`config.mk`:
```
export PLATFORM = ihp-sg13g2
export DESIGN_NAME = mem_test_sequencer
export DESIGN_NICKNAME = d
export VERILOG_FILES = /design/src/rtl/mem_test_sequencer_pkg.sv /design/src/rtl/mem_test_sequencer_pattern_gen.sv /design/src/rtl/mem_test_sequencer.sv
export SDC_FILE = /design/constraint.sdc
export NUM_CORES = 1
export LEC_CHECK = 0
export ABC_AREA = 0
export BUFFER_PORTS_ARGS = -buffer_cell sg13g2_buf_1
export CORE_AREA = 25 25 105 108
export CTS_CLUSTER_SIZE = 4
export DETAILED_ROUTE_END_ITERATION = 12
export DIE_AREA = 0 0 130 133
export PLACE_DENSITY = 0.87
export SETUP_SLACK_MARGIN = 0.02
export SLEW_MARGIN = 20
export SYNTH_ARGS = -nofsm -noshare
export SYNTH_HDL_FRONTEND = slang
export SYNTH_HIERARCHICAL = 1
export SYNTH_SLANG_ARGS = --single-unit
```
`constraint.sdc`:
```
create_clock -name clk -period 2.2 [get_ports clk]
set_input_delay 0 -clock clk [delete_from_list [all_inputs] [get_ports clk]]
set_output_delay 0 -clock clk [all_outputs]
set_load 0.02 [all_outputs]
```
`src/rtl/mem_test_sequencer_pkg.sv`:
```
// Shared constants for the memory test sequencer: FSM state codes, pattern
// mode codes and the 4-bit LFSR (x^4 + x^3 + 1) tap mask with its step function.
package mem_test_sequencer_pkg;

    localparam logic [2:0] S_IDLE  = 3'd0;
    localparam logic [2:0] S_WRITE = 3'd1;
    localparam logic [2:0] S_GAP   = 3'd2;
    localparam logic [2:0] S_READ  = 3'd3;
    localparam logic [2:0] S_FLUSH = 3'd4;
    localparam logic [2:0] S_DONE  = 3'd5;

    localparam logic [1:0] PAT_ADDR = 2'd0;
    localparam logic [1:0] PAT_CHK  = 2'd1;
    localparam logic [1:0] PAT_INV  = 2'd2;
    localparam logic [1:0] PAT_LFSR = 2'd3;

    localparam int         LFSR_W    = 4;
    localparam logic [3:0] LFSR_TAPS = 4'b1100;

    // Fibonacci form: feedback is the XOR of the tapped bits, shifted in at bit 0.
    function automatic logic [LFSR_W-1:0] lfsr_step(input logic [LFSR_W-1:0] s);
        return {s[LFSR_W-2:0], ^(s & LFSR_TAPS)};
    endfunction

endpackage

```
`src/rtl/mem_test_sequencer_pattern_gen.sv`:
```
// mem_pattern_gen: maps (mode, low address bits, LFSR value) to a test pattern
// and steps the LFSR. Shared by the write and read phases of the sequencer.
module mem_pattern_gen
    import mem_test_sequencer_pkg::*;
#(
    parameter int DATA_W = 4
) (
    input  logic [1:0]        mode,
    input  logic [DATA_W-1:0] addr,
    input  logic [LFSR_W-1:0] lfsr_pat,
    input  logic [LFSR_W-1:0] lfsr_cur,
    output logic [LFSR_W-1:0] lfsr_next,
    output logic [DATA_W-1:0] pattern
);

    assign lfsr_next = lfsr_step(lfsr_cur);

    always_comb begin
        pattern = '0;
        case (mode)
            PAT_ADDR: pattern = addr;
            PAT_CHK:  pattern = addr[0] ? DATA_W'(4'h5) : DATA_W'(4'hA);
            PAT_INV:  pattern = ~addr;
            PAT_LFSR: pattern = DATA_W'(lfsr_pat);
            default:  pattern = '0;
        endcase
    end

endmodule

```
`src/rtl/mem_test_sequencer.sv`:
```
// Memory test sequencer: writes a pattern to every address, reads it back and
// counts mismatches. Optional MEM_SEQ_ERR_CAPTURE_EN adds first-mismatch capture.
module mem_test_sequencer
    import mem_test_sequencer_pkg::*;
#(
    parameter int              ADDR_W   = 5,
    parameter int              DATA_W   = 4,
    parameter int              READ_LAT = 1,
    parameter logic [LFSR_W-1:0] SEED   = 4'h9
) (
    input  logic              clk,
    input  logic              rst,
    input  logic              start,
    input  logic [1:0]        mode,
    output logic [ADDR_W-1:0] mem_address,
    output logic [DATA_W-1:0] mem_data_in,
    output logic              mem_write,
    input  logic [DATA_W-1:0] mem_data_out,
    output logic              busy,
    output logic              done,
    output logic              pass,
    output logic [ADDR_W:0]   err_count,
`ifdef MEM_SEQ_ERR_CAPTURE_EN
    output logic              first_err_valid,
    output logic [ADDR_W-1:0] first_err_addr,
    output logic [DATA_W-1:0] first_err_data,
`endif
    output logic [2:0]        state
);

    localparam int             FLUSH_W = (READ_LAT > 1) ? $clog2(READ_LAT) : 1;
    localparam logic [ADDR_W:0] ERR_MAX = (ADDR_W+1)'(2**ADDR_W);

    logic [1:0]         mode_q;
    logic [LFSR_W-1:0]  lfsr_q;
    logic [DATA_W-1:0]  exp_q;
    logic [FLUSH_W-1:0] flush_cnt;
    logic               pipe_vld [READ_LAT];
    logic [DATA_W-1:0]  pipe_exp [READ_LAT];
`ifdef MEM_SEQ_ERR_CAPTURE_EN
    logic [ADDR_W-1:0]  pipe_addr [READ_LAT];
`endif

    logic               start_ok;
    logic               last_addr;
    logic               advance;
    logic [1:0]         gen_mode;
    logic [DATA_W-1:0]  gen_addr;
    logic [LFSR_W-1:0]  gen_lfsr;
    logic [LFSR_W-1:0]  lfsr_nx;
    logic [DATA_W-1:0]  gen_pat;
    logic               mismatch;
    logic [ADDR_W:0]    err_next;

    assign start_ok  = start && (state == S_IDLE || state == S_DONE);
    assign last_addr = (mem_address == '1);
    assign advance   = (state == S_WRITE || state == S_READ) && !last_addr;

    // The generator always produces the pattern for the address presented next cycle.
    assign gen_mode = start_ok ? mode : mode_q;
    assign gen_addr = advance ? mem_address[DATA_W-1:0] + DATA_W'(1) : '0;
    assign gen_lfsr = advance ? lfsr_nx : SEED;

    mem_pattern_gen #(.DATA_W(DATA_W)) u_pattern_gen (
        .mode      (gen_mode),
        .addr      (gen_addr),
        .lfsr_pat  (gen_lfsr),
        .lfsr_cur  (lfsr_q),
        .lfsr_next (lfsr_nx),
        .pattern   (gen_pat)
    );

    assign mismatch = pipe_vld[READ_LAT-1] && (mem_data_out != pipe_exp[READ_LAT-1]);
    assign pass     = done && (err_count == '0);

    always_comb begin
        err_next = err_count;
        if (start_ok)
            err_next = '0;
        else if (mismatch && err_count < ERR_MAX)
            err_next = err_count + (ADDR_W+1)'(1);
    end

    always_ff @(posedge clk) begin
        if (rst) begin
            state       <= S_IDLE;
            mem_address <= '0;
            mem_data_in <= '0;
            mem_write   <= 1'b0;
            busy        <= 1'b0;
            done        <= 1'b0;
            err_count   <= '0;
            mode_q      <= '0;
            lfsr_q      <= SEED;
            exp_q       <= '0;
            flush_cnt   <= '0;
            for (int i = 0; i < READ_LAT; i++) begin
                pipe_vld[i] <= 1'b0;
                pipe_exp[i] <= '0;
            end
        end else begin
            pipe_vld[0] <= (state == S_READ);
            pipe_exp[0] <= exp_q;
            for (int i = 1; i < READ_LAT; i++) begin
                pipe_vld[i] <= pipe_vld[i-1];
                pipe_exp[i] <= pipe_exp[i-1];
            end
            err_count <= err_next;

            case (state)
                S_IDLE, S_DONE: begin
                    if (start_ok) begin
                        state       <= S_WRITE;
                        mode_q      <= mode;
                        mem_address <= '0;
                        mem_data_in <= gen_pat;
                        mem_write   <= 1'b1;
                        lfsr_q      <= SEED;
                        busy        <= 1'b1;
                        done        <= 1'b0;
                    end
                end
                S_WRITE: begin
                    if (last_addr) begin
                        state       <= S_GAP;
                        mem_address <= '0;
                        mem_data_in <= '0;
                        mem_write   <= 1'b0;
                    end else begin
                        mem_address <= mem_address + ADDR_W'(1);
                        mem_data_in <= gen_pat;
                        lfsr_q      <= lfsr_nx;
                    end
                end
                S_GAP: begin
                    state       <= S_READ;
                    mem_address <= '0;
                    lfsr_q      <= SEED;
                    exp_q       <= gen_pat;
                end
                S_READ: begin
                    if (last_addr) begin
                        state       <= S_FLUSH;
                        mem_address <= '0;
                        flush_cnt   <= '0;
                    end else begin
                        mem_address <= mem_address + ADDR_W'(1);
                        exp_q       <= gen_pat;
                        lfsr_q      <= lfsr_nx;
                    end
                end
                S_FLUSH: begin
                    if (flush_cnt == FLUSH_W'(READ_LAT-1)) begin
                        state <= S_DONE;
                        busy  <= 1'b0;
                        done  <= 1'b1;
                    end else begin
                        flush_cnt <= flush_cnt + FLUSH_W'(1);
                    end
                end
                default: state <= S_IDLE;
            endcase
        end
    end

`ifdef MEM_SEQ_ERR_CAPTURE_EN
    always_ff @(posedge clk) begin
        if (rst) begin
            first_err_valid <= 1'b0;
            first_err_addr  <= '0;
            first_err_data  <= '0;
            for (int i = 0; i < READ_LAT; i++)
                pipe_addr[i] <= '0;
        end else begin
            pipe_addr[0] <= mem_address;
            for (int i = 1; i < READ_LAT; i++)
                pipe_addr[i] <= pipe_addr[i-1];
            if (start_ok) begin
                first_err_valid <= 1'b0;
                first_err_addr  <= '0;
                first_err_data  <= '0;
            end else if (mismatch && !first_err_valid) begin
                first_err_valid <= 1'b1;
                first_err_addr  <= pipe_addr[READ_LAT-1];
                first_err_data  <= mem_data_out;
            end
        end
    end
`endif

endmodule
```
==> run summary, run 1 <==
status: finished clean
Die Y: 133 um
largest net degree at the start of global routing: 9
Initial Utilization: 0.592
Final min period: 1.66 ns
Slew HR: 0.887
final WL: 6170 um
Post-Route Utilization: 0.677
setup_tns: 0 ns
most used cell, CP: o21ai_1
port buffer count: 30
Netlist Area Pre-Place: 3720 um2
Die X: 130 um
area leader, netlist: dfrbpq_1
Crit Path Category: flop to flop
Leak: 0.142 uW
drt initial violations: 152
Yosys reg bits: 36
clock power share: 0.231
max-slew violation count: 0
First-pass DRT Iterations: 4
Clock transition at path regs: 0.04 ns
crit-path cells: xnor2_1 > and2_1 > mux2_1 > buf_1 > nand2b_1 > nand3_1 > o21ai_1 > nor2b_1 > nand4_1 > o21ai_1
top-count cell post-synth: dfrbpq_1
CTS Buffer Depth: 2
vias in the first global route: 1612
CP delay by family, top: simple AND/OR/NAND/NOR gates
Overflow after GRT: 0
Cell Int Power: 1100 uW
worst hold path type: input pin to flop
Post-CTS Hold Fix Bufs: 0
slowest stage cell on the critical path: dfrbpq_1
Fin. Hold Viols: 0
ANT cells: 0
required time of the critical path: 2.29 ns
CTS Buf Count: 9
Ys Warns: 4
cell row count: 21
worst slew pin tran: 0.284 ns
top cells by area, synth: dfrbpq_1 47%, mux2_1 6.3%, a21oi_1 4.1%
sequential share of power: 0.686
pwr dens: 311 nW/um2
CP max FO: 6
Setup violations, final: 0
first-pass GRT wire length: 10000 um
final worst setup slack: 0.545 ns
DR vias: 1634
fin nets: 306
fmax: 604 MHz
Vias/cell: 5.46
post-synthesis sequential area ratio: 0.474
switching pwr: 222 uW
Clock Tree Root: buf_4
max-fanout violation count: 0
Top FF cell, synth: dfrbpq_1
max-cap viol count: 0
Synth top area share: 0.474
Core ar.: 6290 um2
post-route ant nets: 0
clock sinks: 36
Buffers & Inverters on Critical Path: 1
IO Count: 31
CP endpoint kind: flop
fin cells: 299
setup bufs post-CTS: 0
share of cells above drive strength 1: 0.0468
switching part of the total power: 0.168
post_cts resized: 0
Synth-to-Final Area Change: 14.3%
Peak VDD IR: 2.08 mV
Commonest cells post-synth: 36 x dfrbpq_1, 17 x a21oi_1, 17 x o21ai_1, 14 x nand2b_1
residual DRC count: 0
mean routed wirelength per cell: 20.6 um
gr usage total: 0.0510
DP Wirelength: 4870 um
RSZ-0062 raised after global routing: no
syn avg cell area: 16.5 um2
placer congestion estimate: 0.466
die area: 17300 um2
Clk Latency, worst-skew pair: 0.22 ns
Gate Count Post-Synth: 225
H-tree Lvls: 3
Clock Skew: 0.00378 ns
slowest stage delay, CP: 0.25 ns
Final Cycle Share: 0.752
Layout fillers: 326
initial antenna violation count: 0
CTS tree: built
CP Launch Type: flop
Cells after DPL: 286
Comb power frac: 0.083
Post-Place Setup Slack: 0.598 ns
CP arrival: 1.75 ns
Cell variety after synth: 31
Tapcells: 0
[path summary, 6_finish.rpt]
check                               from        endpoint  slack, ns  cells after the start
worst max-delay path            state[2]  mem_data_in[1]       0.54                     10
worst min-delay path               start        state[2]       0.08                      4
worst max register to register  state[2]  mem_data_in[1]       0.54                     10
worst min register to register  exp_q[0]  pipe_exp[0][0]       0.28                      1
[registers in the layout (all words and copies together), names as in the netlist]
signal / count
err_count: 6
mem_address: 5
exp_q: 4
lfsr_q: 4
mem_data_in: 4
pipe_exp: 4
state: 3
mode_q: 2
busy: 1
done: 1
mem_write: 1
pipe_vld: 1
[worst register-to-register path: cells and delay by family, from the launching register on]
kind / cells / stage delay [ns]
DFF: 1 / 0.25
xor gates and xnor gates: 1 / 0.16
AOI/OAI and AO/OA: 2 / 0.11
buffers and inverters: 1 / 0.17
and+or+nand+nor: 5 / 0.65
muxes: 1 / 0.19
[logic make-up after synthesis]
kind of cell | synth area share
compound gates | 0.0965
xor+xnor | 0.0507
buf+inv | 0.0595
flops | 0.474
mux | 0.0634
other cells | 0.00195
simple gates | 0.254
[power by group through the flow]
stage          clock network [uW]  logic, uW  registers [uW]
6_report                      306        110             908
5_1_grt                       340        122             909
4_1_cts                       314        109             908
3_5_place_dp                    0        108             919
3_3_place_gp                    0        107             918
2_1_floorplan                   0       83.2             924
[routing by layer]
layer / global-route usage / vias to the layer above / wire (um) / part of all wire
Metal3: 0.0720 / 24 / 2510 / 0.41
Metal5: 0 / - / 0 / 0
Metal2: 0.141 / 712 / 3550 / 0.58
Metal4: 0 / 0 / 111 / 0.018
Metal1: - / 898 / - / -
[area by class of cell]
cell class	count	area (um2)	area share
flip-flops and latches	36	1760	0.414
multi-input cells	163	1730	0.407
repair buffers	38	276	0.0648
tie cells	36	261	0.0614
clock buffers	9	131	0.0307
inverters	13	70.8	0.0166
clock inverters	4	21.8	0.00512
[cell usage in the layout, fill, tap and decap left out, types with 7 or more instances in the layout]
master and n:
a21oi_1 17, and2_1 11, buf_1 38, buf_4 9
dfrbpq_1 36, inv_1 17, mux2_1 13, nand2b_1 14
nor2_1 13, nor2b_1 13, nor3_1 8, o21ai_1 17
tiehi 36, xnor2_1 7
[metrics by stage]
step	hold slack (ns)	instance area, um2	power [uW]
final	0.0754	4250	1320
after global routing	0.0942	4250	1370
after CTS	0.0627	4250	1330
after detailed placement	0.269	4100	1030
after global placement	0.265	4100	1030
after floorplan	0.147	3980	1010
(Power assumes the default switching activity.)
==> run 2: changes to the inputs <==
--- a/config.mk
+++ b/config.mk
@@ -5,13 +5,13 @@
 export SDC_FILE = /design/constraint.sdc
 export NUM_CORES = 1
 export LEC_CHECK = 0
-export ABC_AREA = 0
+export ABC_AREA = 1
 export BUFFER_PORTS_ARGS = -buffer_cell sg13g2_buf_1
-export CORE_AREA = 25 25 105 108
+export CORE_AREA = 25 25 107 110
 export CTS_CLUSTER_SIZE = 4
 export DETAILED_ROUTE_END_ITERATION = 12
-export DIE_AREA = 0 0 130 133
-export PLACE_DENSITY = 0.87
+export DIE_AREA = 0 0 132 135
+export PLACE_DENSITY = 0.84
 export SETUP_SLACK_MARGIN = 0.02
 export SLEW_MARGIN = 20
 export SYNTH_ARGS = -nofsm -noshare
==> constraint.sdc (replaced) <==
create_clock -name clk -period 1.6 [get_ports clk]
set_input_delay 0 -clock clk [delete_from_list [all_inputs] [get_ports clk]]
set_output_delay 0 -clock clk [all_outputs]
set_load 0.02 [all_outputs]
==> run 2 against run 1 <==
  * Synthesized cell count increased by 19%
  * Routed wire length increased by 2.1%
  * Register-to-register slack got worse by 0.38 ns
  * First-iteration DRC count decreased by 7.2%
  * Global-route usage increased by 0.17 points
  * Clock skew decreased by 0.0018 ns
  * Utilization decreased by 3.1 points
  * Clock-buffer cell count unchanged
  * Flip-flop and latch count unchanged
  * Die area increased by 3.1%
  * Cell area increased by 2.4%
  * Via count increased by 7.8%
  * Largest cell class unchanged
  * Highest routed layer unchanged
==> run summary, run 2 <==
slowest stage cell on the critical path: dfrbpq_1
first-pass GRT wire length: 10400 um (+4.2%)
Biggest register: err_count
Synth top area share: 0.475 (+0.00116)
Setup violations, final: 0 (unchanged)
DR vias: 1761 (+7.8%)
CTS Buffer Depth: 2 (unchanged)
CTS tree: built
Final Cycle Share: 0.900 (+0.148)
Crit Path Category: flop to flop
setup_tns: 0 ns (unchanged)
syn avg cell area: 13.9 um2 (-16%)
global routing's busiest layer: Metal2
required time of the critical path: 1.70 ns (-0.59 ns)
Vias/cell: 5.06 (-7.4%)
Post-CTS Hold Fix Bufs: 0 (unchanged)
Layout fillers: 367 (+13%)
ANT cells: 0 (unchanged)
fmax: 695 MHz (+15%)
Clock transition at path regs: 0.04 ns (about the same)
drt initial violations: 141 (-7.2%)
Ys Warns: 4 (unchanged)
Synth-to-Final Area Change: 17.3%
final WL: 6300 um (+2.1%)
Clk Latency, worst-skew pair: 0.22 ns (about the same)
placer congestion estimate: 0.495 (+6.2%)
fin nets: 355 (+16%)
Overflow after GRT: 0 (unchanged)
Cell variety after synth: 26 (-16%)
CTS Buf Count: 9 (unchanged)
Final min period: 1.44 ns (-0.215 ns)
Worst path depth: 12 (+2)
mean routed wirelength per cell: 18.1 um (-12%)
max-fanout violation count: 0 (unchanged)
fin cells: 348 (+16%)
worst hold path type: input pin to flop
H-tree Lvls: 3 (unchanged)
CP Launch Type: flop
max-cap viol count: 0 (unchanged)
Clock Tree Root: buf_4
IO Count: 31 (unchanged)
count of cells along the worst register-to-register path: 12 (+2)
cell row count: 22 (+4.8%)
post-synthesis sequential area ratio: 0.475 (+0.00116)
CP delay by family, top: simple AND/OR/NAND/NOR gates
crit-path cells: nand2_2 > nand2_2 > nor2_2 > nand2_2 > o21ai_1 > inv_2 > nor3_1 > nor2_1 > nand2_1 > nand3b_1 > nand2_1 > nor2_1
Hold Crit Depth: 4 (unchanged)
top cells by area, synth: dfrbpq_1 47%, nand2_1 12%, nor2_1 7.6%
Peak VDD IR: 3.21 mV (+54%)
Global Route Metal4 Usage: 0 (unchanged)
Initial Utilization: 0.551 (-0.0416)
Slew HR: 0.901 (+0.0142)
gr usage total: 0.0527 (+0.00168)
Tapcells: 0 (unchanged)
residual DRC count: 0 (unchanged)
status: finished clean
vias in the first global route: 1747 (+8.4%)
placed instance area: 4190 um2 (+2.0%)
share of cells above drive strength 1: 0.106 (+0.0595)
clock sinks: 36 (unchanged)
Core ar.: 6750 um2 (+7.3%)
port buffer count: 30 (unchanged)
initial antenna violation count: 0 (unchanged)
largest net degree at the start of global routing: 9 (unchanged)
Die Y: 135 um (+1.5%)
Cells after DPL: 333 (+16%)
Clock Skew: 0.00202 ns (-0.00176 ns)
DP Wirelength: 5180 um (+6.3%)
post-route ant nets: 0 (unchanged)
pwr dens: 612 nW/um2 (+97%)
Netlist Area Pre-Place: 3710 um2 (-0.24%)
most common cell after layout, fill and taps aside: nand2_1
RSZ-0062 raised after global routing: no
area leader, netlist: dfrbpq_1
Fin. Hold Viols: 0 (unchanged)
most frequent cells in the layout: 59 x nand2_1, 40 x buf_1, 39 x nor2_1, 36 x tiehi, 35 x dfrbpq_1
max-slew violation count: 0 (unchanged)
GR Util Metal3: 0.0738 (+0.00180)
top-count cell post-synth: nand2_1
Yosys reg bits: 36 (unchanged)
Post-Layout Inst Area: 4360 um2 (+2.4%)
First-pass DRT Iterations: 4 (unchanged)
CP max FO: 8 (+2)
Leak: 0.164 uW (+15%)
Top FF cell, synth: dfrbpq_1
Die X: 132 um (+1.5%)
Buffers & Inverters on Critical Path: 1 (unchanged)
max reg flops: 6 (unchanged)
most used cell, CP: nand2_2
CP endpoint kind: flop
die area: 17800 um2 (+3.1%)
Post-Route Utilization: 0.646 (-0.0307)
worst slew pin tran: 0.248 ns (-0.0356 ns)
PnR Total Power: 2670 uW (+100%)
CP arrival: 1.54 ns (-0.21 ns)
Metal2 GRT Util: 0.147 (+0.00584)
Gate Count Post-Synth: 267 (+19%)
Commonest cells post-synth: 59 x nand2_1, 39 x nor2_1, 36 x dfrbpq_1, 25 x inv_1, 16 x a21oi_1
largest registers: err_count x6, mem_address x5
slowest stage delay, CP: 0.23 ns (-0.02 ns)
## run 2: cell count changes after synthesis, sizes merged, moves of 5 or more
cell | previous run | this run
nand2 | 6 | 70
o21ai | 17 | 7
nand2b | 14 | 5
nand3 | 5 | 14
buf | 12 | 7
and2 | 12 | 1
inv | 13 | 31
xor2 | 6 | 1
mux2 | 13 | 0
nor2 | 14 | 41
nand4 | 6 | 0
## run 2: through the flow
stage	hold slack (ns)	setup WS [ns]
3_3_place_gp	0.248	0.183
4_1_cts	0.00286	0.112
2_1_floorplan	0.147	0.158
5_1_grt	0.0209	0.0351
6_report	0.0302	0.160
3_5_place_dp	0.239	0.129
## run 2: logic make-up after synthesis
family	synth area share
flops	0.475
other cells	0.00195
xor+xnor	0.0313
buf+inv	0.0689
compound gates	0.0562
simple gates	0.367
## run 2: worst paths after layout
check | start | end | slack [ns]
max reg2reg | state[0] | exp_q[2] | 0.16
min reg2reg | exp_q[1] | pipe_exp[0][1] | 0.28
max | state[0] | exp_q[2] | 0.16
min | rst | err_count[4] | 0.03
## run 2: power by group
group	switching, uW	total, uW	internal (uW)
clock network	205	419	213
registers	60.4	1490	1430
logic	466	758	293
total	731	2670	1940
## run 2: layout make-up
cell class,instances,area (um2),area share
tie,36,261,0.0600
clock inverter,4,21.8,0.00500
clock buffer,9,131,0.0300
timing repair buffer,40,290,0.0666
inverter,31,201,0.0462
sequential,36,1770,0.405
multi-input combinational,192,1690,0.387
## run 2: worst reg2reg max path, stage by stage (launching register included)
cell      delay, ns
dfrbpq_1       0.23
nand2_2        0.08
nand2_2        0.08
nor2_2         0.09
nand2_2        0.11
o21ai_1        0.16
inv_2          0.13
nor3_1         0.14
nor2_1         0.06
nand2_1        0.05
nand3b_1       0.08
nand2_1        0.06
nor2_1         0.06
## run 2: what timing repair did
action / in CTS / in global routing
setup buffers: 0 / 2
resized for setup: 0 / 3
endpoints found under the setup margin: 0 / 7
## run 2: routing by layer
metal	share of wire	wire length, um
Metal4	0.033	207
Metal5	0	0
Metal2	0.57	3570
Metal3	0.40	2520
